Note: the PDK is modified. The flow below ran on ASAP7 with modified .lib files, in which the cells' delays, pin capacitances and power were randomly rescaled. The results are therefore not those of the original ASAP7. The other PDK files (.lef, .gds, wire RC) are unchanged.

==> config.mk <==
export PLATFORM = asap7
export DESIGN_NAME = xnor_compare_sched
export DESIGN_NICKNAME = d
export VERILOG_FILES = /design/src/rtl/xnor_compare_sched.sv
export SDC_FILE = /design/constraint.sdc
export NUM_CORES = 1
export LEC_CHECK = 0
export ABC_AREA = 1
export BUFFER_PORTS_ARGS = -buffer_cell BUFx2_ASAP7_75t_R
export CAP_MARGIN = 15
export CORE_MARGIN = 0.5
export CORE_UTILIZATION = 25
export CORNER = TC
export DETAILED_ROUTE_END_ITERATION = 10
export GPL_ROUTABILITY_DRIVEN = 1
export SYNTH_ARGS = -nofsm -noshare
export SYNTH_HDL_FRONTEND = slang
export SYNTH_SLANG_ARGS = --single-unit
export TC_NLDM_LIB_FILES = /design/modified/asap7sc7p5t_AO_RVT_TT_nldm_211120.lib /design/modified/asap7sc7p5t_INVBUF_RVT_TT_nldm_220122.lib /design/modified/asap7sc7p5t_OA_RVT_TT_nldm_211120.lib /design/modified/asap7sc7p5t_SIMPLE_RVT_TT_nldm_211120.lib /design/modified/asap7sc7p5t_SEQ_RVT_TT_nldm_220123.lib
==> constraint.sdc <==
# times in ps, capacitances in fF
create_clock -name clk -period 370 [get_ports clk]
set_input_delay 18.5 -clock clk [delete_from_list [all_inputs] [get_ports clk]]
set_output_delay 18.5 -clock clk [all_outputs]
set_load 5 [all_outputs]
==> src/rtl/xnor_compare_sched.sv <==
// rtl/xnor_compare_sched.sv - round-robin scheduler sharing one NAND-built XNOR cell for bit-serial word compare
module xnor_compare_sched #(
  parameter int WIDTH = 8
) (
  input  logic             clk,
  input  logic             rst_n,
  input  logic             req0_valid,
  input  logic [WIDTH-1:0] req0_a,
  input  logic [WIDTH-1:0] req0_b,
  output logic             req0_ready,
  input  logic             req1_valid,
  input  logic [WIDTH-1:0] req1_a,
  input  logic [WIDTH-1:0] req1_b,
  output logic             req1_ready,
  output logic             resp_valid,
  input  logic             resp_ready,
  output logic             resp_id,
  output logic [WIDTH-1:0] resp_mask,
  output logic             resp_eq,
  output logic             busy
);

  localparam int CW = $clog2(WIDTH);

  typedef enum logic [1:0] {
    S_IDLE  = 2'd0,
    S_SHIFT = 2'd1,
    S_RESP  = 2'd2
  } state_e;

  state_e           state_q, state_d;
  logic             prio_q, prio_d;
  logic [CW-1:0]    cnt_q, cnt_d;
  logic [WIDTH-1:0] a_sh_q, a_sh_d;
  logic [WIDTH-1:0] b_sh_q, b_sh_d;
  logic [WIDTH-1:0] mask_q, mask_d;
  logic             id_q, id_d;

  logic grant;
  logic accept;
  logic last_bit;

  // Shared equality cell, NAND gates only
  logic cell_x, cell_y, cell_na, cell_nb, cell_nxy, cell_nab, cell_out;

  assign cell_x   = a_sh_q[0];
  assign cell_y   = b_sh_q[0];
  assign cell_na  = ~(cell_x & cell_x);
  assign cell_nb  = ~(cell_y & cell_y);
  assign cell_nxy = ~(cell_x & cell_y);
  assign cell_nab = ~(cell_na & cell_nb);
  assign cell_out = ~(cell_nxy & cell_nab);

  // Grant the lone valid requester, or the priority one when both are valid
  always_comb begin
    grant    = (req0_valid && req1_valid) ? prio_q : req1_valid;
    accept   = (state_q == S_IDLE) && (req0_valid || req1_valid);
    last_bit = (cnt_q == CW'(WIDTH - 1));
  end

  // State register
  always_ff @(posedge clk or negedge rst_n) begin
    if (!rst_n) begin
      state_q <= S_IDLE;
    end else begin
      state_q <= state_d;
    end
  end

  // Next-state: accept -> WIDTH shift cycles -> hold response until taken
  always_comb begin
    state_d = state_q;
    case (state_q)
      S_IDLE:  if (accept)     state_d = S_SHIFT;
      S_SHIFT: if (last_bit)   state_d = S_RESP;
      S_RESP:  if (resp_ready) state_d = S_IDLE;
      default:                 state_d = S_IDLE;
    endcase
  end

  // Outputs: readies only in IDLE and never while reset is held
  always_comb begin
    req0_ready = rst_n && (state_q == S_IDLE) && req0_valid && !grant;
    req1_ready = rst_n && (state_q == S_IDLE) && req1_valid && grant;
    resp_valid = (state_q == S_RESP);
    busy       = (state_q != S_IDLE);
    resp_id    = id_q;
    resp_mask  = mask_q;
    resp_eq    = &mask_q;
  end

  // Datapath next values: latch operands on accept, build mask one bit per SHIFT cycle
  always_comb begin
    prio_d = prio_q;
    cnt_d  = cnt_q;
    a_sh_d = a_sh_q;
    b_sh_d = b_sh_q;
    mask_d = mask_q;
    id_d   = id_q;
    if (state_q == S_IDLE) begin
      if (accept) begin
        a_sh_d = grant ? req1_a : req0_a;
        b_sh_d = grant ? req1_b : req0_b;
        id_d   = grant;
        mask_d = '0;
        cnt_d  = '0;
        prio_d = ~grant;
      end
    end else if (state_q == S_SHIFT) begin
      mask_d[cnt_q] = cell_out;
      a_sh_d        = a_sh_q >> 1;
      b_sh_d        = b_sh_q >> 1;
      cnt_d         = last_bit ? '0 : cnt_q + CW'(1);
    end
  end

  // Datapath registers; reset drops any in-flight request
  always_ff @(posedge clk or negedge rst_n) begin
    if (!rst_n) begin
      prio_q <= 1'b0;
      cnt_q  <= '0;
      a_sh_q <= '0;
      b_sh_q <= '0;
      mask_q <= '0;
      id_q   <= 1'b0;
    end else begin
      prio_q <= prio_d;
      cnt_q  <= cnt_d;
      a_sh_q <= a_sh_d;
      b_sh_q <= b_sh_d;
      mask_q <= mask_d;
      id_q   <= id_d;
    end
  end

endmodule

==> asap7_excerpts/config.mk <==
# Some lines of asap7/config.mk
# The design's config.mk overrides what is set with ?=.
export DONT_USE_CELLS          = *x1p*_ASAP7* *xp*_ASAP7*
export DONT_USE_CELLS          += SDF* ICG*
export IO_PLACER_H             ?= M4
export IO_PLACER_V             ?= M5
export PLACE_DENSITY ?= 0.60
export MIN_ROUTING_LAYER       ?= M2
export MIN_CLK_ROUTING_LAYER   ?= M4
export MAX_ROUTING_LAYER       ?= M7
==> asap7_excerpts/tech.lef <==
# Some lines of asap7/lef/asap7_tech_1x_201209.lef
LAYER M2
  TYPE ROUTING ;
  DIRECTION HORIZONTAL ;
  WIDTH 0.018 ;
  PITCH 0.045 0.036 ;
END M2
LAYER M3
  TYPE ROUTING ;
  DIRECTION VERTICAL ;
  PITCH 0.036 ;
  WIDTH 0.018 ;
END M3
LAYER M4
  TYPE ROUTING ;
  DIRECTION HORIZONTAL ;
  PITCH 0.048 ;
  WIDTH 0.024 ;
END M4
LAYER M5
  TYPE ROUTING ;
  DIRECTION VERTICAL ;
  PITCH 0.048 ;
  WIDTH 0.024 ;
END M5
LAYER M6
  TYPE ROUTING ;
  DIRECTION HORIZONTAL ;
  PITCH 0.064 ;
  WIDTH 0.032 ;
END M6
LAYER M7
  TYPE ROUTING ;
  DIRECTION VERTICAL ;
  PITCH 0.064 ;
  WIDTH 0.032 ;
  TYPE ROUTING ;
  DIRECTION VERTICAL ;
END M7
# Some lines of asap7/lef/asap7sc7p5t_28_R_1x_220121a.lef
SITE asap7sc7p5t
  CLASS CORE ;
  SIZE 0.054 BY 0.270 ;
END asap7sc7p5t
==> asap7_excerpts/setRC.tcl <==
# Some lines of asap7/setRC.tcl
# kohm/um and fF/um, for estimates until the routed wires are extracted.
set_layer_rc -layer M2 -resistance 4.62311E-02 -capacitance 1.84542E-01
set_layer_rc -layer M3 -resistance 3.63251E-02 -capacitance 1.53955E-01
set_layer_rc -layer M4 -resistance 2.03083E-02 -capacitance 1.89434E-01
set_layer_rc -layer M5 -resistance 1.93005E-02 -capacitance 1.71593E-01
set_layer_rc -layer M6 -resistance 1.18619E-02 -capacitance 1.76146E-01
set_layer_rc -layer M7 -resistance 1.25311E-02 -capacitance 1.47030E-01
set_wire_rc -signal -resistance 3.23151E-02 -capacitance 1.73323E-01
set_wire_rc -clock -resistance 5.13971E-02 -capacitance 1.44549E-01
==> asap7_excerpts/modified/cells.lib <==
/* modified .lib: these are not the original PDK's values */
/* An excerpt, not the whole library; the values are the modified ones that the flow read. It holds,
   for a selection of cell families, the type with the most total area after synthesis of the first
   run. Some cells of the worst setup path after synthesis of the first run are included. Some of
   that path's arcs have their delay table, with only the index points near the path's slews and
   loads. The other tables are samples, cut to their first index points. Units and nominal
   conditions, the same in each file, are given once. Everything else is left out. */
/* /design/modified/asap7sc7p5t_AO_RVT_TT_nldm_211120.lib (modified) */
library (asap7sc7p5t_AO_RVT_TT_nldm_211120) {
  delay_model : table_lookup;
  capacitive_load_unit (1,ff);
  leakage_power_unit : "1pW";
  time_unit : "1ps";
  voltage_unit : "1V";
  input_threshold_pct_fall : 50;
  input_threshold_pct_rise : 50;
  nom_voltage : 0.7;
  output_threshold_pct_fall : 50;
  output_threshold_pct_rise : 50;
  slew_lower_threshold_pct_fall : 10;
  slew_lower_threshold_pct_rise : 10;
  slew_upper_threshold_pct_fall : 90;
  slew_upper_threshold_pct_rise : 90;
  lu_table_template (delay_template_7x7_x1) {
    variable_1 : input_net_transition;
    variable_2 : total_output_net_capacitance;
  }
  cell (AOI21x1_ASAP7_75t_R) {
    area : 0.11664;
    leakage_power () {
      value : 124.42;
    }
    pin (Y) {
      direction : output;
      function : "(!A1 * !B) + (!A2 * !B)";
      max_capacitance : 23.04;
      timing () {
        related_pin : "A1";
        timing_sense : negative_unate;
        timing_type : combinational;
        cell_rise (delay_template_7x7_x1) {
          index_1 ("5, 10");
          index_2 ("0.36, 0.72, 1.44");
          values ( \
            "5.83903, 6.93101, 9.02921", \
            "6.7303, 7.81192, 9.92268" \
          );
        }
      }
    }
    pin (A1) {
      direction : input;
      capacitance : 1.29052;
      rise_capacitance : 1.27464;
      fall_capacitance : 1.29052;
    }
    pin (A2) {
      direction : input;
      capacitance : 1.11742;
      rise_capacitance : 1.11742;
      fall_capacitance : 1.11646;
    }
    pin (B) {
      direction : input;
      capacitance : 1.31587;
      rise_capacitance : 1.31587;
      fall_capacitance : 1.31358;
    }
  }
}
/* /design/modified/asap7sc7p5t_INVBUF_RVT_TT_nldm_220122.lib (modified) */
library (asap7sc7p5t_INVBUF_RVT_TT_nldm_211120) {
  lu_table_template (delay_template_7x7_x1) {
    variable_1 : input_net_transition;
    variable_2 : total_output_net_capacitance;
  }
  cell (BUFx4f_ASAP7_75t_R) {
    area : 0.11664;
    pin (Y) {
      direction : output;
      function : "A";
      max_capacitance : 184.32;
      timing () {
        related_pin : "A";
        timing_sense : positive_unate;
        timing_type : combinational;
        cell_rise (delay_template_7x7_x1) {
          index_1 ("5, 10, 20");
          index_2 ("11.52, 23.04, 46.08");
          values ( \
            "21.1246, 30.6607, 49.5169", \
            "22.5626, 32.0999, 50.96", \
            "25.2108, 34.6871, 53.5533" \
          );
        }
      }
    }
    pin (A) {
      direction : input;
      capacitance : 1.04436;
      rise_capacitance : 1.04436;
      fall_capacitance : 1.0439;
    }
  }
  cell (BUFx6f_ASAP7_75t_R) {
    area : 0.1458;
    leakage_power () {
      value : 294.676;
    }
    pin (Y) {
      direction : output;
      function : "A";
      max_capacitance : 184.32;
      timing () {
        related_pin : "A";
        timing_sense : positive_unate;
        timing_type : combinational;
        cell_rise (delay_template_7x7_x1) {
          index_1 ("5, 10, 20");
          index_2 ("5.76, 11.52, 23.04");
          values ( \
            "14.0305, 17.5176, 24.0344", \
            "15.4458, 18.9379, 25.4541", \
            "18.1484, 21.6259, 28.1363" \
          );
        }
      }
    }
    pin (A) {
      direction : input;
      capacitance : 1.25098;
      rise_capacitance : 1.24976;
      fall_capacitance : 1.25098;
    }
  }
  cell (INVx1_ASAP7_75t_R) {
    area : 0.04374;
    leakage_power () {
      value : 49.624;
    }
    pin (Y) {
      direction : output;
      function : "!A";
      max_capacitance : 46.08;
      timing () {
        related_pin : "A";
        timing_sense : negative_unate;
        timing_type : combinational;
        cell_fall (delay_template_7x7_x1) {
          index_1 ("10, 20, 40");
          index_2 ("0.72, 1.44, 2.88");
          values ( \
            "6.32468, 8.33087, 12.1662", \
            "8.287, 10.9669, 15.0894", \
            "10.8806, 14.6145, 20.1582" \
          );
        }
      }
    }
    pin (A) {
      direction : input;
      capacitance : 0.570334;
      rise_capacitance : 0.570334;
      fall_capacitance : 0.570075;
    }
  }
}
/* /design/modified/asap7sc7p5t_OA_RVT_TT_nldm_211120.lib (modified) */
library (asap7sc7p5t_OA_RVT_TT_nldm_211120) {
  lu_table_template (delay_template_7x7_x1) {
    variable_1 : input_net_transition;
    variable_2 : total_output_net_capacitance;
  }
  power_lut_template (power_template_7x7_x1) {
    variable_1 : input_transition_time;
    variable_2 : total_output_net_capacitance;
  }
  cell (OAI21x1_ASAP7_75t_R) {
    area : 0.11664;
    leakage_power () {
      value : 121.874;
    }
    pin (Y) {
      direction : output;
      function : "(!A1 * !A2) + (!B)";
      max_capacitance : 46.08;
      timing () {
        related_pin : "A1";
        timing_sense : negative_unate;
        timing_type : combinational;
        cell_rise (delay_template_7x7_x1) {
          index_1 ("10, 20, 40");
          index_2 ("0.72, 1.44");
          values ( \
            "6.39824, 7.95258", \
            "8.09741, 9.73242", \
            "10.5263, 12.6843" \
          );
        }
      }
      internal_power () {
        related_pin : "B";
        when : "(!A1 * A2)";
        rise_power (power_template_7x7_x1) {
          index_1 ("5, 10");
          index_2 ("0.72, 1.44");
          values ( \
            "0.265212, 0.268061", \
            "0.257487, 0.262646" \
          );
        }
      }
    }
    pin (A1) {
      direction : input;
      capacitance : 1.3905;
      rise_capacitance : 1.3905;
      fall_capacitance : 1.37131;
    }
    pin (A2) {
      direction : input;
      capacitance : 1.19062;
      rise_capacitance : 1.19062;
      fall_capacitance : 1.19053;
    }
    pin (B) {
      direction : input;
      capacitance : 1.56336;
      rise_capacitance : 1.56069;
      fall_capacitance : 1.56336;
    }
  }
}
/* /design/modified/asap7sc7p5t_SIMPLE_RVT_TT_nldm_211120.lib (modified) */
library (asap7sc7p5t_SIMPLE_RVT_TT_nldm_211120) {
  lu_table_template (delay_template_7x7_x1) {
    variable_1 : input_net_transition;
    variable_2 : total_output_net_capacitance;
  }
  power_lut_template (power_template_7x7_x1) {
    variable_1 : input_transition_time;
    variable_2 : total_output_net_capacitance;
  }
  cell (AND2x2_ASAP7_75t_R) {
    area : 0.08748;
    leakage_power () {
      value : 95.863;
    }
    pin (Y) {
      direction : output;
      function : "(A * B)";
      max_capacitance : 92.16;
    }
    pin (A) {
      direction : input;
      capacitance : 0.502659;
      rise_capacitance : 0.502659;
      fall_capacitance : 0.488907;
    }
    pin (B) {
      direction : input;
      capacitance : 0.547375;
      rise_capacitance : 0.547066;
      fall_capacitance : 0.547375;
    }
  }
  cell (AND4x1_ASAP7_75t_R) {
    area : 0.10206;
    pin (Y) {
      direction : output;
      function : "(A * B * C * D)";
      max_capacitance : 46.08;
      timing () {
        related_pin : "A";
        timing_sense : positive_unate;
        timing_type : combinational;
        cell_rise (delay_template_7x7_x1) {
          index_1 ("20, 40");
          index_2 ("1.44, 2.88, 5.76, 11.52");
          values ( \
            "24.3549, 29.3092, 38.016, 54.4461", \
            "28.0745, 33.0325, 41.7784, 58.2295" \
          );
        }
      }
    }
    pin (A) {
      direction : input;
      capacitance : 0.618405;
      rise_capacitance : 0.617202;
      fall_capacitance : 0.618405;
    }
    pin (B) {
      direction : input;
      capacitance : 0.574622;
      rise_capacitance : 0.574622;
      fall_capacitance : 0.562816;
    }
    pin (C) {
      direction : input;
      capacitance : 0.571276;
      rise_capacitance : 0.571276;
      fall_capacitance : 0.557534;
    }
    pin (D) {
      direction : input;
      capacitance : 0.59049;
      rise_capacitance : 0.59049;
      fall_capacitance : 0.576994;
    }
  }
  cell (NAND2x1_ASAP7_75t_R) {
    area : 0.08748;
    leakage_power () {
      value : 56.566;
    }
    pin (Y) {
      direction : output;
      function : "(!A) + (!B)";
      max_capacitance : 46.08;
      timing () {
        related_pin : "A";
        timing_sense : negative_unate;
        timing_type : combinational;
        cell_rise (delay_template_7x7_x1) {
          index_1 ("5, 10, 20");
          index_2 ("0.72, 1.44, 2.88");
          values ( \
            "6.12249, 7.87137, 11.2825", \
            "7.13457, 8.94086, 12.3406", \
            "9.29291, 11.0652, 14.507" \
          );
        }
      }
    }
    pin (A) {
      direction : input;
      capacitance : 1.12881;
      rise_capacitance : 1.12881;
      fall_capacitance : 1.08753;
    }
    pin (B) {
      direction : input;
      capacitance : 1.12898;
      rise_capacitance : 1.12728;
      fall_capacitance : 1.12898;
    }
  }
  cell (NOR2x1_ASAP7_75t_R) {
    area : 0.08748;
    leakage_power () {
      value : 91.0897;
    }
    pin (Y) {
      direction : output;
      function : "(!A * !B)";
      max_capacitance : 46.08;
      timing () {
        related_pin : "A";
        timing_sense : negative_unate;
        timing_type : combinational;
        cell_rise (delay_template_7x7_x1) {
          index_1 ("5, 10, 20");
          index_2 ("0.72, 1.44, 2.88");
          values ( \
            "5.31779, 6.92535, 10.0923", \
            "6.17932, 7.79957, 10.9829", \
            "7.54718, 9.3501, 12.5506" \
          );
        }
      }
      internal_power () {
        related_pin : "B";
        rise_power (power_template_7x7_x1) {
          index_1 ("5, 10");
          index_2 ("0.72, 1.44");
          values ( \
            "0.177903, 0.18139", \
            "0.172263, 0.177628" \
          );
        }
      }
    }
    pin (A) {
      direction : input;
      capacitance : 1.28174;
      rise_capacitance : 1.23359;
      fall_capacitance : 1.28174;
    }
    pin (B) {
      direction : input;
      capacitance : 1.30199;
      rise_capacitance : 1.30199;
      fall_capacitance : 1.29883;
    }
  }
  cell (TIEHIx1_ASAP7_75t_R) {
    area : 0.04374;
    leakage_power () {
      value : 0.569941;
    }
    pin (H) {
      direction : output;
      function : "1";
    }
  }
  cell (XNOR2x2_ASAP7_75t_R) {
    area : 0.16038;
    leakage_power () {
      value : 153.749;
    }
    pin (Y) {
      direction : output;
      function : "(A * B) + (!A * !B)";
      max_capacitance : 92.16;
      timing () {
        related_pin : "A";
        timing_sense : positive_unate;
        timing_type : combinational;
        when : "B";
        cell_rise (delay_template_7x7_x1) {
          index_1 ("5, 10");
          index_2 ("1.44, 2.88");
          values ( \
            "17.8753, 20.892", \
            "18.8178, 21.8341" \
          );
        }
      }
    }
    pin (A) {
      direction : input;
      capacitance : 0.962928;
      rise_capacitance : 0.958709;
      fall_capacitance : 0.962928;
    }
    pin (B) {
      direction : input;
      capacitance : 0.930945;
      rise_capacitance : 0.930945;
      fall_capacitance : 0.827412;
    }
  }
}
/* /design/modified/asap7sc7p5t_SEQ_RVT_TT_nldm_220123.lib (modified) */
library (asap7sc7p5t_SEQ_RVT_TT_nldm_220123) {
  lu_table_template (delay_template_7x7) {
    variable_1 : input_net_transition;
    variable_2 : total_output_net_capacitance;
  }
  power_lut_template (passive_power_template_7x1) {
    variable_1 : input_transition_time;
  }
  cell (DFFASRHQNx1_ASAP7_75t_R) {
    area : 0.37908;
    leakage_power () {
      value : 305.868;
    }
    pin (QN) {
      direction : output;
      function : "IQN";
      max_capacitance : 46.08;
      timing () {
        related_pin : "CLK";
        timing_sense : non_unate;
        timing_type : rising_edge;
        cell_rise (delay_template_7x7) {
          index_1 ("5, 10, 20");
          index_2 ("0.72, 1.44, 2.88");
          values ( \
            "30.2587, 33.3188, 38.3509", \
            "31.2763, 34.3354, 39.3709", \
            "33.256, 36.3253, 41.3554" \
          );
        }
      }
    }
    pin (CLK) {
      direction : input;
      capacitance : 0.435125;
      rise_capacitance : 0.435125;
      fall_capacitance : 0.43343;
      internal_power () {
        when : "(!D * !RESETN * !SETN * !QN)";
        rise_power (passive_power_template_7x1) {
          index_1 ("5, 10, 20");
          values ( \
            "0.253663, 0.250903, 0.246267" \
          );
        }
      }
    }
    pin (D) {
      direction : input;
      capacitance : 0.527978;
      rise_capacitance : 0.527978;
      fall_capacitance : 0.52523;
    }
    pin (RESETN) {
      direction : input;
      capacitance : 0.695403;
      rise_capacitance : 0.695403;
      fall_capacitance : 0.693085;
    }
    pin (SETN) {
      direction : input;
      capacitance : 1.01468;
      rise_capacitance : 1.01261;
      fall_capacitance : 1.01468;
    }
    ff (IQN,IQNN) {
      clear : "!SETN";
      clocked_on : "CLK";
      next_state : "!D";
      preset : "!RESETN";
    }
  }
}
The following results are with the modified .lib, not the original.
# Use of the excerpt's cells after synthesis of the first run
[synth_cells_by_type]
columns = ["lib_cell", "count", "area_um2"]
rows = [
  ["DFFASRHQNx1", 31, 11.751],
  ["OAI21x1", 48, 5.599],
  ["NOR2x1", 47, 4.112],
  ["AOI21x1", 29, 3.383],
  ["INVx1", 64, 2.799],
  ["NAND2x1", 14, 1.225],
  ["BUFx6f", 5, 0.729],
  ["AND2x2", 4, 0.350],
  ["AND4x1", 3, 0.306],
  ["BUFx4f", 2, 0.233],
  ["XNOR2x2", 1, 0.160],
  ["TIEHIx1", 1, 0.044],
  ["other types (17)", 37, 4.476],
  ["total", 286, 35.167],
]

# Slew, load and delay along the worst setup path after synthesis of the first run
# OpenSTA, ideal clock, no wires.
[synth_path_start]
path_kind = "register to output"
launch_clk_at_ps = 0.0
[synth_arcs]
columns = ["lib_cell", "pins", "edges", "input_slew_ps", "load_cap_fF", "cell_delay_ps"]
rows = [
  ["DFFASRHQNx1", "CLK->QN", "rise->rise", 0.0, 1.70, 33.2],
  ["INVx1", "A->Y", "rise->fall", 16.9, 2.01, 11.7],
  ["OAI21x1", "A1->Y", "fall->rise", 14.1, 1.25, 8.3],
  ["BUFx6f", "A->Y", "rise->rise", 10.6, 11.23, 18.9],
  ["BUFx4f", "A->Y", "rise->rise", 17.0, 12.11, 24.9],
  ["AND4x1", "A->Y", "rise->rise", 25.0, 5.00, 36.7],
]
[synth_path_end]
t_arrival_ps = 133.7
required_ps = 351.5
setup_slack_ps = 217.8

The following results are with the modified .lib, not the original.
==> results of run 1 <==
==> layer usage <==
| metal | up-vias | global-route usage | routed length (um) |
|---|---|---|---|
| M1 | 1005 | - | - |
| M2 | 1312 | 0.113 | 257 |
| M3 | 101 | 0.117 | 355 |
| M4 | 22 | 0.0156 | 37 |
| M5 | 0 | 0.00992 | 11 |
| M6 | 0 | 0 | 0 |
| M7 | - | 0 | 0 |
==> final cells by class <==
cell class,instances,area [sq um]
tap,86,2.51
tie,31,1.36
multi-input combinational,171,18.2
fill,675,94.8
inverter,67,3.08
clock buffer,8,0.860
sequential,31,11.8
timing repair buffer,56,4.10
==> worst max-delay path, cell delays in order, from the launching register on <==
cell and delay (ps):
DFFASRHQNx1_ASAP7_75t_R 37, INVx1_ASAP7_75t_R 13, OAI21x1_ASAP7_75t_R 56, INVx1_ASAP7_75t_R 36, AND3x1_ASAP7_75t_R 17, BUFx2_ASAP7_75t_R 22
==> power groups by stage <==
stage               logic (uW)  clock network (uW)  registers [uW]
detailed placement         401                   0             192
global route               421                73.2             193
CTS                        404                70.3             190
floorplan                  393                   0             175
global placement           398                   0             192
finish                     400                69.0             190
==> through the flow <==
step	hold WS, ps	setup WS [ps]	utilization	instances	power, uW
floorplan	6.01	218	-	316	568
global placement	32.6	143	0.297	437	590
detailed placement	32.1	141	0.297	437	594
CTS	2.46	123	0.306	450	664
global route	1.90	118	0.306	450	687
finish	2.69	124	0.306	450	659
==> cells by family after synthesis <==
| logic type | synth area share |
|---|---|
| AOI/OAI and AO/OA | 0.305 |
| xor gates and xnor gates | 0.00456 |
| buffers and inverters | 0.148 |
| DFF | 0.334 |
| other | 0.00124 |
| and+or+nand+nor | 0.208 |
==> final timing paths <==
kind | endpoint | slack [ps] | startpoint | depth (start not counted)
max | req1_ready | 124 | prio_q | 5
min | resp_mask[1] | 3 | rst_n | 1
max reg2reg | b_sh_q[7] | 139 | state_q[0] | 6
min reg2reg | resp_id | 35 | resp_id | 1
max in group asynchronous | b_sh_q[5] | 344 | rst_n | 1
min in group clk | a_sh_q[6] | 3 | req0_a[6] | 5
==> flip-flops by register name, indices dropped and copies added (netlist names) <==
register / count
a_sh_q: 8
state_q: 2
cnt_q: 3
resp_id: 1
resp_mask: 8
b_sh_q: 8
prio_q: 1
==> cells in the final DEF (no fill, tap or decap), types with 5 or more instances in the layout <==
| cell | netlist | routed |
|---|---|---|
| NOR2x1_ASAP7_75t_R | 47 | 47 |
| OAI21x1_ASAP7_75t_R | 48 | 48 |
| AOI21x1_ASAP7_75t_R | 29 | 29 |
| DFFASRHQNx1_ASAP7_75t_R | 31 | 31 |
| OA21x2_ASAP7_75t_R | 9 | 9 |
| NAND2x1_ASAP7_75t_R | 14 | 14 |
| BUFx2_ASAP7_75t_R | 5 | 57 |
| BUFx4_ASAP7_75t_R | 0 | 5 |
| TIEHIx1_ASAP7_75t_R | 1 | 31 |
| INVx1_ASAP7_75t_R | 64 | 64 |
==> run_summary.xml, run 1 <==
<?xml version="1.0" encoding="UTF-8"?>
<metrics>
  <group name="status">
    <metric name="run_status" unit="">finished clean</metric>
  </group>
  <group name="clock_tree">
    <metric name="post_cts_hold_buffer_count" unit="">5</metric>
    <metric name="clock_tree.buffer_depth" unit="">2</metric>
    <metric name="clkSlewWorstSetupHoldPaths" unit="ps">17</metric>
    <metric name="clockRootBuffer" unit="">BUFx4_ASAP7_75t_R</metric>
    <metric name="cts_tree" unit="">built</metric>
    <metric name="clock-sinks" unit="">31</metric>
    <metric name="cts_buffers" unit="">5</metric>
    <metric name="cts.htree.levels" unit="">2</metric>
    <metric name="cts_setup_buffers" unit="">0</metric>
    <metric name="post_cts_resized" unit="">0</metric>
    <metric name="source_to_sink_clock_delay_at_the_later_pin_of_the_worst_skew_pair" unit="ps">44</metric>
  </group>
  <group name="power_and_ir_drop">
    <metric name="p_sw" unit="uW">361</metric>
    <metric name="p_comb_frac" unit="">0.607</metric>
    <metric name="pwr-share-seq" unit="">0.288</metric>
    <metric name="p_clk_frac" unit="">0.105</metric>
    <metric name="power_density" unit="nW/um^2">15800</metric>
    <metric name="vdd_ir_drop_max" unit="V">0.00299</metric>
    <metric name="cellLeakagePower" unit="uW">0.0239</metric>
    <metric name="swShare" unit="">0.547</metric>
    <metric name="p_int" unit="uW">298</metric>
  </group>
  <group name="job">
    <metric name="cap_violations" unit="">0</metric>
  </group>
  <group name="route">
    <metric name="route.detailed.drc" unit="">0</metric>
    <metric name="num_vias" unit="">2440</metric>
    <metric name="antenna_left" unit="">0</metric>
    <metric name="drt_wl_total" unit="um">662</metric>
    <metric name="initialDrtViolationCount" unit="">35</metric>
    <metric name="wl_per_cell" unit="um">1.47</metric>
    <metric name="route.detailed.vias_per_inst" unit="">5.42</metric>
    <metric name="dr.pass1.iters" unit="">2</metric>
  </group>
  <group name="global_routing">
    <metric name="grt_pass1_wl" unit="um">1120</metric>
    <metric name="grt_max_degree" unit="">34</metric>
    <metric name="grt_pass1_vias" unit="">2445</metric>
    <metric name="globalRouteTotalUtil" unit="">0.0529</metric>
    <metric name="globalRoute.totalOverflow" unit="">0</metric>
  </group>
  <group name="synthesis">
    <metric name="synth_area" unit="sq um">35.2</metric>
    <metric name="synthFlopType" unit="">DFFASRHQNx1_ASAP7_75t_R</metric>
    <metric name="syn_inst" unit="">286</metric>
    <metric name="synth_top_area_share" unit="">0.334</metric>
    <metric name="yosysWarnings" unit="">1</metric>
    <metric name="post-synth-top-count-cell" unit="">INVx1_ASAP7_75t_R</metric>
    <metric name="synth.distinct_cells" unit="">29</metric>
    <metric name="async_reset_ff_frac" unit="">1.00</metric>
    <metric name="postSynthRegisterBits" unit="">31</metric>
    <metric name="synth_area_per_cell" unit="sq um">0.123</metric>
    <metric name="synth_top_cells_by_count" unit="">INVx1_ASAP7_75t_R, OAI21x1_ASAP7_75t_R, NOR2x1_ASAP7_75t_R</metric>
    <metric name="synth.yosys.seq_area_share" unit="">0.334</metric>
    <metric name="synthTopCellsByArea" unit="">DFFASRHQNx1_ASAP7_75t_R, OAI21x1_ASAP7_75t_R, NOR2x1_ASAP7_75t_R, AOI21x1_ASAP7_75t_R, INVx1_ASAP7_75t_R</metric>
    <metric name="cell_type_contributing_the_most_total_cell_area_after_synthesis" unit="">DFFASRHQNx1_ASAP7_75t_R</metric>
  </group>
  <group name="placement">
    <metric name="place_area" unit="sq um">40.6</metric>
    <metric name="portBuffers" unit="">50</metric>
    <metric name="place.gp.congestion" unit="">0.533</metric>
    <metric name="dp_hpwl" unit="um">513</metric>
  </group>
  <group name="sta">
    <metric name="final.min_clock_period" unit="ps">246</metric>
    <metric name="rsz0062_at_grt" unit="">false</metric>
    <metric name="fin_skew" unit="ps">2.43</metric>
    <metric name="max-slew-margin-rel" unit="">0.492</metric>
    <metric name="timing.final.max_slew_violations" unit="">0</metric>
    <metric name="final_min_period_over_clock_period" unit="">0.664</metric>
    <metric name="setup_viol" unit="">0</metric>
    <metric name="hold_viol" unit="">0</metric>
    <metric name="maxClockFrequency" unit="GHz">4.07</metric>
    <metric name="final.setup.tns" unit="ps">0</metric>
    <metric name="worst_margin_pin_slew" unit="ps">163</metric>
  </group>
  <group name="setup_path">
    <metric name="criticalPathCategory" unit="">reg -&gt; out</metric>
    <metric name="start_kind" unit="">flop</metric>
    <metric name="cp_data_required_time" unit="ps">352</metric>
    <metric name="critical_path.endpoint_type" unit="">output port</metric>
    <metric name="cp_max_fo" unit="">19</metric>
    <metric name="arrival" unit="ps">227</metric>
  </group>
  <group name="die">
    <metric name="die_height" unit="um">12.9</metric>
    <metric name="design.core.area" unit="sq um">137</metric>
    <metric name="top_level_ports" unit="">51</metric>
    <metric name="die_width" unit="um">12.9</metric>
    <metric name="die-area" unit="sq um">165</metric>
    <metric name="fp-row-count" unit="">43</metric>
    <metric name="start_util" unit="">0.257</metric>
  </group>
  <group name="worst_hold_path">
    <metric name="timing.hold.worst.class" unit="">in -&gt; async</metric>
  </group>
  <group name="cells_and_area">
    <metric name="fin_area" unit="sq um">41.8</metric>
    <metric name="diodes" unit="">0</metric>
    <metric name="area_growth_syn_to_layout" unit="%">18.9</metric>
    <metric name="final_net_count" unit="">400</metric>
    <metric name="post_route_cells_drive_above_1_share" unit="">0.236</metric>
  </group>
</metrics>
Note: power is estimated with default switching activity, not from simulation.
==> run 2, diff against run 1 <==
--- a/config.mk
+++ b/config.mk
@@ -5,7 +5,7 @@
 export SDC_FILE = /design/constraint.sdc
 export NUM_CORES = 1
 export LEC_CHECK = 0
-export ABC_AREA = 1
+export ABC_AREA = 0
 export BUFFER_PORTS_ARGS = -buffer_cell BUFx2_ASAP7_75t_R
 export CAP_MARGIN = 15
 export CORE_MARGIN = 0.5
==> constraint.sdc (replaced) <==
# times in ps, capacitances in fF
create_clock -name clk -period 260 [get_ports clk]
set_input_delay 13 -clock clk [delete_from_list [all_inputs] [get_ports clk]]
set_output_delay 13 -clock clk [all_outputs]
set_load 5 [all_outputs]
The following results are with the modified .lib, not the original.
==> run 2 against run 1 <==
Flip-flop and latch count stayed put; via count is 14% lower; synthesized cell count is 32% lower; setup slack worse by 69 ps; total power is 8.5% higher; register-to-register slack worse by 50 ps; largest cell class unchanged; critical endpoint is now resp_eq; area after synthesis is 24% lower.
==> run_summary.xml, run 2 <==
<?xml version="1.0" encoding="UTF-8"?>
<metrics>
  <group name="route">
    <metric name="antenna_left" unit="">0</metric>
    <metric name="route.detailed.drc" unit="">0</metric>
    <metric name="dr.pass1.iters" unit="">4</metric>
    <metric name="route.detailed.vias_per_inst" unit="">5.72</metric>
    <metric name="drt_wl_total" unit="um">527</metric>
    <metric name="initialDrtViolationCount" unit="">41</metric>
    <metric name="wl_per_cell" unit="um">1.44</metric>
    <metric name="num_vias" unit="">2092</metric>
  </group>
  <group name="synthesis">
    <metric name="cell_type_contributing_the_most_total_cell_area_after_synthesis" unit="">DFFASRHQNx1_ASAP7_75t_R</metric>
    <metric name="synth.distinct_cells" unit="">27</metric>
    <metric name="synth_area_per_cell" unit="sq um">0.136</metric>
    <metric name="synthTopCellsByArea" unit="">DFFASRHQNx1_ASAP7_75t_R, AO21x1_ASAP7_75t_R, OAI21x1_ASAP7_75t_R, AND3x1_ASAP7_75t_R, OR3x1_ASAP7_75t_R</metric>
    <metric name="synth_top_area_share" unit="">0.442</metric>
    <metric name="syn_inst" unit="">195</metric>
    <metric name="async_reset_ff_frac" unit="">1.00</metric>
    <metric name="synth_top_cells_by_count" unit="">AO21x1_ASAP7_75t_R, DFFASRHQNx1_ASAP7_75t_R, AND3x1_ASAP7_75t_R, OR3x1_ASAP7_75t_R, OAI21x1_ASAP7_75t_R</metric>
    <metric name="post-synth-top-count-cell" unit="">AO21x1_ASAP7_75t_R</metric>
    <metric name="postSynthRegisterBits" unit="">31</metric>
    <metric name="synth.yosys.seq_area_share" unit="">0.442</metric>
    <metric name="synthFlopType" unit="">DFFASRHQNx1_ASAP7_75t_R</metric>
    <metric name="synth_area" unit="sq um">26.6</metric>
    <metric name="yosysWarnings" unit="">1</metric>
  </group>
  <group name="worst_hold_path">
    <metric name="timing.hold.worst.start" unit="">resp_ready</metric>
    <metric name="timing.hold.worst.class" unit="">in -&gt; reg</metric>
    <metric name="min_to" unit="">state_q[1]</metric>
    <metric name="worst_hold_path.num_cells" unit="">4</metric>
  </group>
  <group name="job">
    <metric name="cap_violations" unit="">0</metric>
  </group>
  <group name="sta">
    <metric name="timing.final.max_slew_violations" unit="">0</metric>
    <metric name="holdWs" unit="ps">3.26</metric>
    <metric name="maxClockFrequency" unit="GHz">4.90</metric>
    <metric name="worst_margin_pin_slew" unit="ps">81.7</metric>
    <metric name="setup_viol" unit="">0</metric>
    <metric name="hold_viol" unit="">0</metric>
    <metric name="rsz0062_at_grt" unit="">false</metric>
    <metric name="max-slew-margin-rel" unit="">0.745</metric>
    <metric name="final_min_period_over_clock_period" unit="">0.786</metric>
    <metric name="fin_skew" unit="ps">3.40</metric>
    <metric name="final.setup.tns" unit="ps">0</metric>
    <metric name="final.min_clock_period" unit="ps">204</metric>
  </group>
  <group name="clock_tree">
    <metric name="cts.htree.levels" unit="">2</metric>
    <metric name="cts_tree" unit="">built</metric>
    <metric name="post_cts_resized" unit="">0</metric>
    <metric name="clockRootBuffer" unit="">BUFx2_ASAP7_75t_R</metric>
    <metric name="source_to_sink_clock_delay_at_the_later_pin_of_the_worst_skew_pair" unit="ps">41</metric>
    <metric name="clkSlewWorstSetupHoldPaths" unit="ps">25</metric>
    <metric name="cts_setup_buffers" unit="">0</metric>
    <metric name="clock-sinks" unit="">31</metric>
    <metric name="clock_tree.buffer_depth" unit="">2</metric>
    <metric name="cts_buffers" unit="">5</metric>
  </group>
  <group name="placement">
    <metric name="place_area" unit="sq um">32.7</metric>
    <metric name="dp_hpwl" unit="um">392</metric>
    <metric name="portBuffers" unit="">50</metric>
    <metric name="place.gp.congestion" unit="">0.518</metric>
    <metric name="instance_count_after_placement_with_tap_cells_included" unit="">339</metric>
  </group>
  <group name="die">
    <metric name="die-area" unit="sq um">128</metric>
    <metric name="design.core.area" unit="sq um">105</metric>
    <metric name="start_util" unit="">0.253</metric>
    <metric name="die_height" unit="um">11.3</metric>
    <metric name="top_level_ports" unit="">51</metric>
    <metric name="die_width" unit="um">11.3</metric>
    <metric name="fp-row-count" unit="">38</metric>
  </group>
  <group name="setup_path">
    <metric name="regToRegEndpoint" unit="">resp_mask[4]</metric>
    <metric name="rrSetupSlack" unit="ps">89</metric>
    <metric name="reg2regPathDepth" unit="">4</metric>
    <metric name="start_kind" unit="">flop</metric>
    <metric name="criticalPathCategory" unit="">reg -&gt; out</metric>
    <metric name="critical_path.endpoint_type" unit="">output port</metric>
    <metric name="cp_max_fo" unit="">3</metric>
    <metric name="arrival" unit="ps">191</metric>
    <metric name="cp_data_required_time" unit="ps">247</metric>
    <metric name="timing.rr.start" unit="">state_q[1]</metric>
  </group>
  <group name="status">
    <metric name="run_status" unit="">finished clean</metric>
  </group>
  <group name="cells_and_area">
    <metric name="most_frequent_cells_in_the_layout" unit="">BUFx2_ASAP7_75t_R, AO21x1_ASAP7_75t_R, DFFASRHQNx1_ASAP7_75t_R, TIEHIx1_ASAP7_75t_R</metric>
    <metric name="post_route_cells_drive_above_1_share" unit="">0.324</metric>
    <metric name="area_growth_syn_to_layout" unit="%">31.1</metric>
    <metric name="fin_cells" unit="">366</metric>
    <metric name="layout.filler_cells" unit="">555</metric>
    <metric name="multi_input_comb_area" unit="sq um">12.6</metric>
    <metric name="layout.cells.most_common" unit="">BUFx2_ASAP7_75t_R</metric>
    <metric name="fin_area" unit="sq um">34.9</metric>
    <metric name="regArea" unit="sq um">11.8</metric>
    <metric name="diodes" unit="">0</metric>
    <metric name="final_net_count" unit="">326</metric>
  </group>
  <group name="power_and_ir_drop">
    <metric name="power_density" unit="nW/um^2">20500</metric>
    <metric name="finalPower" unit="uW">715</metric>
    <metric name="cellLeakagePower" unit="uW">0.0200</metric>
    <metric name="vdd_ir_drop_max" unit="V">0.00523</metric>
  </group>
  <group name="global_routing">
    <metric name="globalRouteTotalUtil" unit="">0.0539</metric>
    <metric name="globalRoute.totalOverflow" unit="">0</metric>
    <metric name="grt_pass1_wl" unit="um">874</metric>
    <metric name="grt_max_degree" unit="">22</metric>
    <metric name="grt_pass1_vias" unit="">2003</metric>
  </group>
</metrics>
## run 2: worst max-delay path by stage
stage / start / endpoint / cells after the start / slack [ps]
finish: resp_mask[1] / resp_eq / 4 / 56
global route: resp_mask[1] / resp_eq / 4 / 48
CTS: resp_mask[1] / resp_eq / 4 / 54
detailed placement: req1_valid / cnt_q[2] / 5 / 91
global placement: req1_valid / cnt_q[2] / 5 / 91
floorplan: prio_q / req0_ready / 4 / 108
## run 2: logic make-up after synthesis
family | count (synthesis) | synth area share
flip-flops | 31 | 0.442
AO/OA/AOI/OAI | 64 | 0.236
other | 1 | 0.00164
XOR/XNOR | 1 | 0.00603
AND/OR/NAND/NOR | 66 | 0.232
buffers and inverters | 32 | 0.0822
## run 2: layout make-up
type                       count  area share
clock inverter                 1     0.00209
timing repair buffer          72       0.152
inverter                      17      0.0234
sequential                    31       0.337
tap                           76      0.0636
tie                           31      0.0389
multi-input combinational    131       0.362
clock buffer                   7      0.0213
## run 2: power by group
| group | total [uW] | switching (uW) | internal (uW) |
|---|---|---|---|
| Combinational | 363 | 216 | 147 |
| Clock | 91.1 | 48.0 | 43.1 |
| Sequential | 261 | 63.8 | 198 |
| Total | 715 | 328 | 387 |
## run 2: per-layer routing
metal	part of all wire	vias up	routed length [um]	global-route usage
M3	0.50	113	262	0.110
M1	-	845	-	-
M4	0.074	22	39	0.0193
M7	0	-	0	0
M2	0.40	1112	212	0.121
M6	0	0	0	0
M5	0.023	0	12	0.0140
## run 2: timing repair
action	in CTS	in global routing
endpoints found under the setup margin	0	0
endpoints found under the hold margin	20	7
hold buffers	12	7
## run 2: through the flow
stage	setup slack [ps]	util
6_report	55.7	0.331
3_5_place_dp	90.8	0.310
4_1_cts	53.9	0.326
5_1_grt	47.9	0.331
2_1_floorplan	108	-
3_3_place_gp	91.4	0.310
## run 2: worst max-delay path: stages (launching register included)
cell and delay, ps:
DFFASRHQNx1_ASAP7_75t_R 45, OR4x1_ASAP7_75t_R 36, OR5x1_ASAP7_75t_R 41, INVx1_ASAP7_75t_R 7
BUFx2_ASAP7_75t_R 21
==> run 3, diff against run 2 <==
--- a/config.mk
+++ b/config.mk
@@ -5,7 +5,7 @@
 export SDC_FILE = /design/constraint.sdc
 export NUM_CORES = 1
 export LEC_CHECK = 0
-export ABC_AREA = 0
+export ABC_AREA = 1
 export BUFFER_PORTS_ARGS = -buffer_cell BUFx2_ASAP7_75t_R
 export CAP_MARGIN = 15
 export CORE_MARGIN = 0.5
==> constraint.sdc (replaced) <==
# times in ps, capacitances in fF
create_clock -name clk -period 178 [get_ports clk]
set_input_delay 8.9 -clock clk [delete_from_list [all_inputs] [get_ports clk]]
set_output_delay 8.9 -clock clk [all_outputs]
set_load 5 [all_outputs]
The following results are with the modified .lib, not the original.
==> run 3 against run 2 <==
Non-clock buffer count is 28 higher; register-to-register slack worse by 63 ps; critical path type unchanged; total power is 100% higher; die area is 29% higher; sequential power is 48% higher; design area is 30% higher; hold slack worse by 1.9 ps; clock power is 57% higher; setup slack worse by 51 ps.
==> run_summary.xml, run 3 (same netlist as run 1, synthesis figures left out) <==
<?xml version="1.0" encoding="UTF-8"?>
<metrics>
  <group name="power_and_ir_drop">
    <metric name="p_comb_frac" unit="">0.631</metric>
    <metric name="finalPower" unit="uW">1430</metric>
    <metric name="p_clk_frac" unit="">0.100</metric>
    <metric name="p_sw" unit="uW">765</metric>
    <metric name="vdd_ir_drop_max" unit="V">0.00627</metric>
    <metric name="cellLeakagePower" unit="uW">0.0273</metric>
    <metric name="pwr-share-seq" unit="">0.269</metric>
    <metric name="swShare" unit="">0.535</metric>
    <metric name="p_int" unit="uW">664</metric>
    <metric name="power_density" unit="nW/um^2">31500</metric>
  </group>
  <group name="setup_path">
    <metric name="critical_path.endpoint_type" unit="">output port</metric>
    <metric name="arrival" unit="ps">165</metric>
    <metric name="regToRegEndpoint" unit="">b_sh_q[6]</metric>
    <metric name="criticalPathCategory" unit="">reg -&gt; out</metric>
    <metric name="cp_max_fo" unit="">10</metric>
    <metric name="start_kind" unit="">flop</metric>
    <metric name="reg2regPathDepth" unit="">6</metric>
    <metric name="cp_data_required_time" unit="ps">169</metric>
    <metric name="timing.rr.start" unit="">state_q[1]</metric>
    <metric name="rrSetupSlack" unit="ps">26</metric>
  </group>
  <group name="clock_tree">
    <metric name="cts_tree" unit="">built</metric>
    <metric name="source_to_sink_clock_delay_at_the_later_pin_of_the_worst_skew_pair" unit="ps">44</metric>
    <metric name="cts_buffers" unit="">5</metric>
    <metric name="clockRootBuffer" unit="">BUFx4_ASAP7_75t_R</metric>
    <metric name="clock_tree.buffer_depth" unit="">2</metric>
    <metric name="cts.htree.levels" unit="">2</metric>
    <metric name="clock-sinks" unit="">31</metric>
    <metric name="clkSlewWorstSetupHoldPaths" unit="ps">17</metric>
  </group>
  <group name="route">
    <metric name="route.detailed.drc" unit="">0</metric>
    <metric name="wl_per_cell" unit="um">1.36</metric>
    <metric name="wl_m4" unit="um">40</metric>
    <metric name="initialDrtViolationCount" unit="">32</metric>
    <metric name="route.detailed.vias_per_inst" unit="">5.29</metric>
    <metric name="route.layer.m2.wl" unit="um">269</metric>
    <metric name="m3RoutedLength" unit="um">346</metric>
    <metric name="antenna_left" unit="">0</metric>
    <metric name="dr.pass1.iters" unit="">3</metric>
    <metric name="num_vias" unit="">2615</metric>
    <metric name="drt_wl_total" unit="um">672</metric>
  </group>
  <group name="cells_and_area">
    <metric name="regArea" unit="sq um">11.8</metric>
    <metric name="fin_area" unit="sq um">45.4</metric>
    <metric name="final_net_count" unit="">444</metric>
    <metric name="layout.filler_cells" unit="">675</metric>
    <metric name="area_growth_syn_to_layout" unit="%">29.2</metric>
    <metric name="post_route_cells_drive_above_1_share" unit="">0.324</metric>
    <metric name="layout.cells.most_common" unit="">BUFx2_ASAP7_75t_R</metric>
    <metric name="most_frequent_cells_in_the_layout" unit="">BUFx2_ASAP7_75t_R, INVx1_ASAP7_75t_R, OAI21x1_ASAP7_75t_R</metric>
    <metric name="diodes" unit="">0</metric>
    <metric name="multi_input_comb_area" unit="sq um">18.2</metric>
    <metric name="final_util" unit="">0.333</metric>
  </group>
  <group name="sta">
    <metric name="worst_margin_pin_slew" unit="ps">108</metric>
    <metric name="maxClockFrequency" unit="GHz">5.76</metric>
    <metric name="holdWs" unit="ps">1.40</metric>
    <metric name="final_min_period_over_clock_period" unit="">0.976</metric>
    <metric name="hold_viol" unit="">0</metric>
    <metric name="fin_skew" unit="ps">2.66</metric>
    <metric name="rsz0062_at_grt" unit="">true</metric>
    <metric name="setup_viol" unit="">0</metric>
    <metric name="max-slew-margin-rel" unit="">0.664</metric>
    <metric name="timing.final.max_slew_violations" unit="">0</metric>
    <metric name="final.setup.tns" unit="ps">0</metric>
    <metric name="final.min_clock_period" unit="ps">174</metric>
  </group>
  <group name="die">
    <metric name="start_util" unit="">0.257</metric>
    <metric name="top_level_ports" unit="">51</metric>
    <metric name="design.core.area" unit="sq um">137</metric>
    <metric name="die-area" unit="sq um">165</metric>
    <metric name="fp-row-count" unit="">43</metric>
    <metric name="die_height" unit="um">12.9</metric>
    <metric name="die_width" unit="um">12.9</metric>
  </group>
  <group name="global_routing">
    <metric name="grt_pass1_wl" unit="um">1150</metric>
    <metric name="grt_pass1_vias" unit="">2613</metric>
    <metric name="grt_max_degree" unit="">22</metric>
    <metric name="globalRoute.totalOverflow" unit="">0</metric>
    <metric name="globalRouteTotalUtil" unit="">0.0542</metric>
  </group>
  <group name="placement">
    <metric name="place_area" unit="sq um">41.4</metric>
    <metric name="dp_hpwl" unit="um">528</metric>
    <metric name="portBuffers" unit="">50</metric>
    <metric name="place.gp.congestion" unit="">0.514</metric>
  </group>
  <group name="status">
    <metric name="run_status" unit="">finished clean</metric>
  </group>
  <group name="job">
    <metric name="cap_violations" unit="">0</metric>
  </group>
  <group name="worst_hold_path">
    <metric name="timing.hold.worst.class" unit="">in -&gt; async</metric>
  </group>
</metrics>
run 3: changes by cell type in the layout (fill, tap and decap cells not counted), moves of 5 or more:
cell	change
BUFx4_ASAP7_75t_R	+5
INVx1_ASAP7_75t_R	+46
AND3x1_ASAP7_75t_R	-17
BUFx2_ASAP7_75t_R	+17
AOI21x1_ASAP7_75t_R	+28
AO21x1_ASAP7_75t_R	-36
OA21x2_ASAP7_75t_R	+5
NAND2x1_ASAP7_75t_R	+9
NOR2x1_ASAP7_75t_R	+43
OAI21x1_ASAP7_75t_R	+31
OR3x1_ASAP7_75t_R	-18
run 3: layout make-up:
type / instances / share of cell area
Tie cell: 31 / 0.0298
Inverter: 67 / 0.0683
Tap cell: 86 / 0.0552
Sequential cell: 31 / 0.259
Multi-Input combinational cell: 171 / 0.400
Clock buffer: 8 / 0.0189
Timing Repair Buffer: 100 / 0.169
run 3: power by group through the flow:
stage | registers, uW | clock network [uW] | logic [uW]
after floorplan | 364 | 0 | 818
after global routing | 390 | 151 | 950
after global placement | 390 | 0 | 859
final | 385 | 143 | 901
after detailed placement | 391 | 0 | 868
after CTS | 386 | 144 | 903
run 3: timing repair:
item | CTS | global route
hold endpoints to repair | 27 | 0
gates resized for setup | 3 | 0
gates cloned | 0 | 0
setup buffers | 1 | 2
endpoints found under the setup margin | 2 | 2
pin swaps | 1 | 0
hold buffers | 40 | 0
run 3: worst max path at each step:
stage                           from    endpoint  slack [ps]  depth (start not counted)
after floorplan           state_q[1]   a_sh_q[4]          29                          7
after global placement    state_q[1]   a_sh_q[3]          30                          5
after detailed placement  state_q[1]   b_sh_q[4]          28                          5
after CTS                 state_q[0]  req0_ready           1                          4
after global routing      state_q[0]  req0_ready          -2                          4
final                     state_q[0]  req0_ready           4                          4
run 3: routing by layer:
metal | up-vias | share of wire | global-route usage
M1 | 1093 | - | -
M2 | 1398 | 0.40 | 0.119
M3 | 100 | 0.51 | 0.115
M4 | 24 | 0.060 | 0.0158
M5 | 0 | 0.022 | 0.0125
M6 | 0 | 0 | 0
M7 | - | 0 | 0
run 3: per-stage QoR:
step	setup WS, ps	cells
floorplan	29.2	316
detailed placement	27.5	443
CTS	0.983	492
global placement	30.4	443
global route	-1.67	494
finish	4.36	494
run 3: worst max-delay path, cell delays in order (launching register included):
cell and delay (ps):
DFFASRHQNx1_ASAP7_75t_R 43, NAND2x2_ASAP7_75t_R 16, INVx3_ASAP7_75t_R 14, AND4x1_ASAP7_75t_R 22, BUFx2_ASAP7_75t_R 22
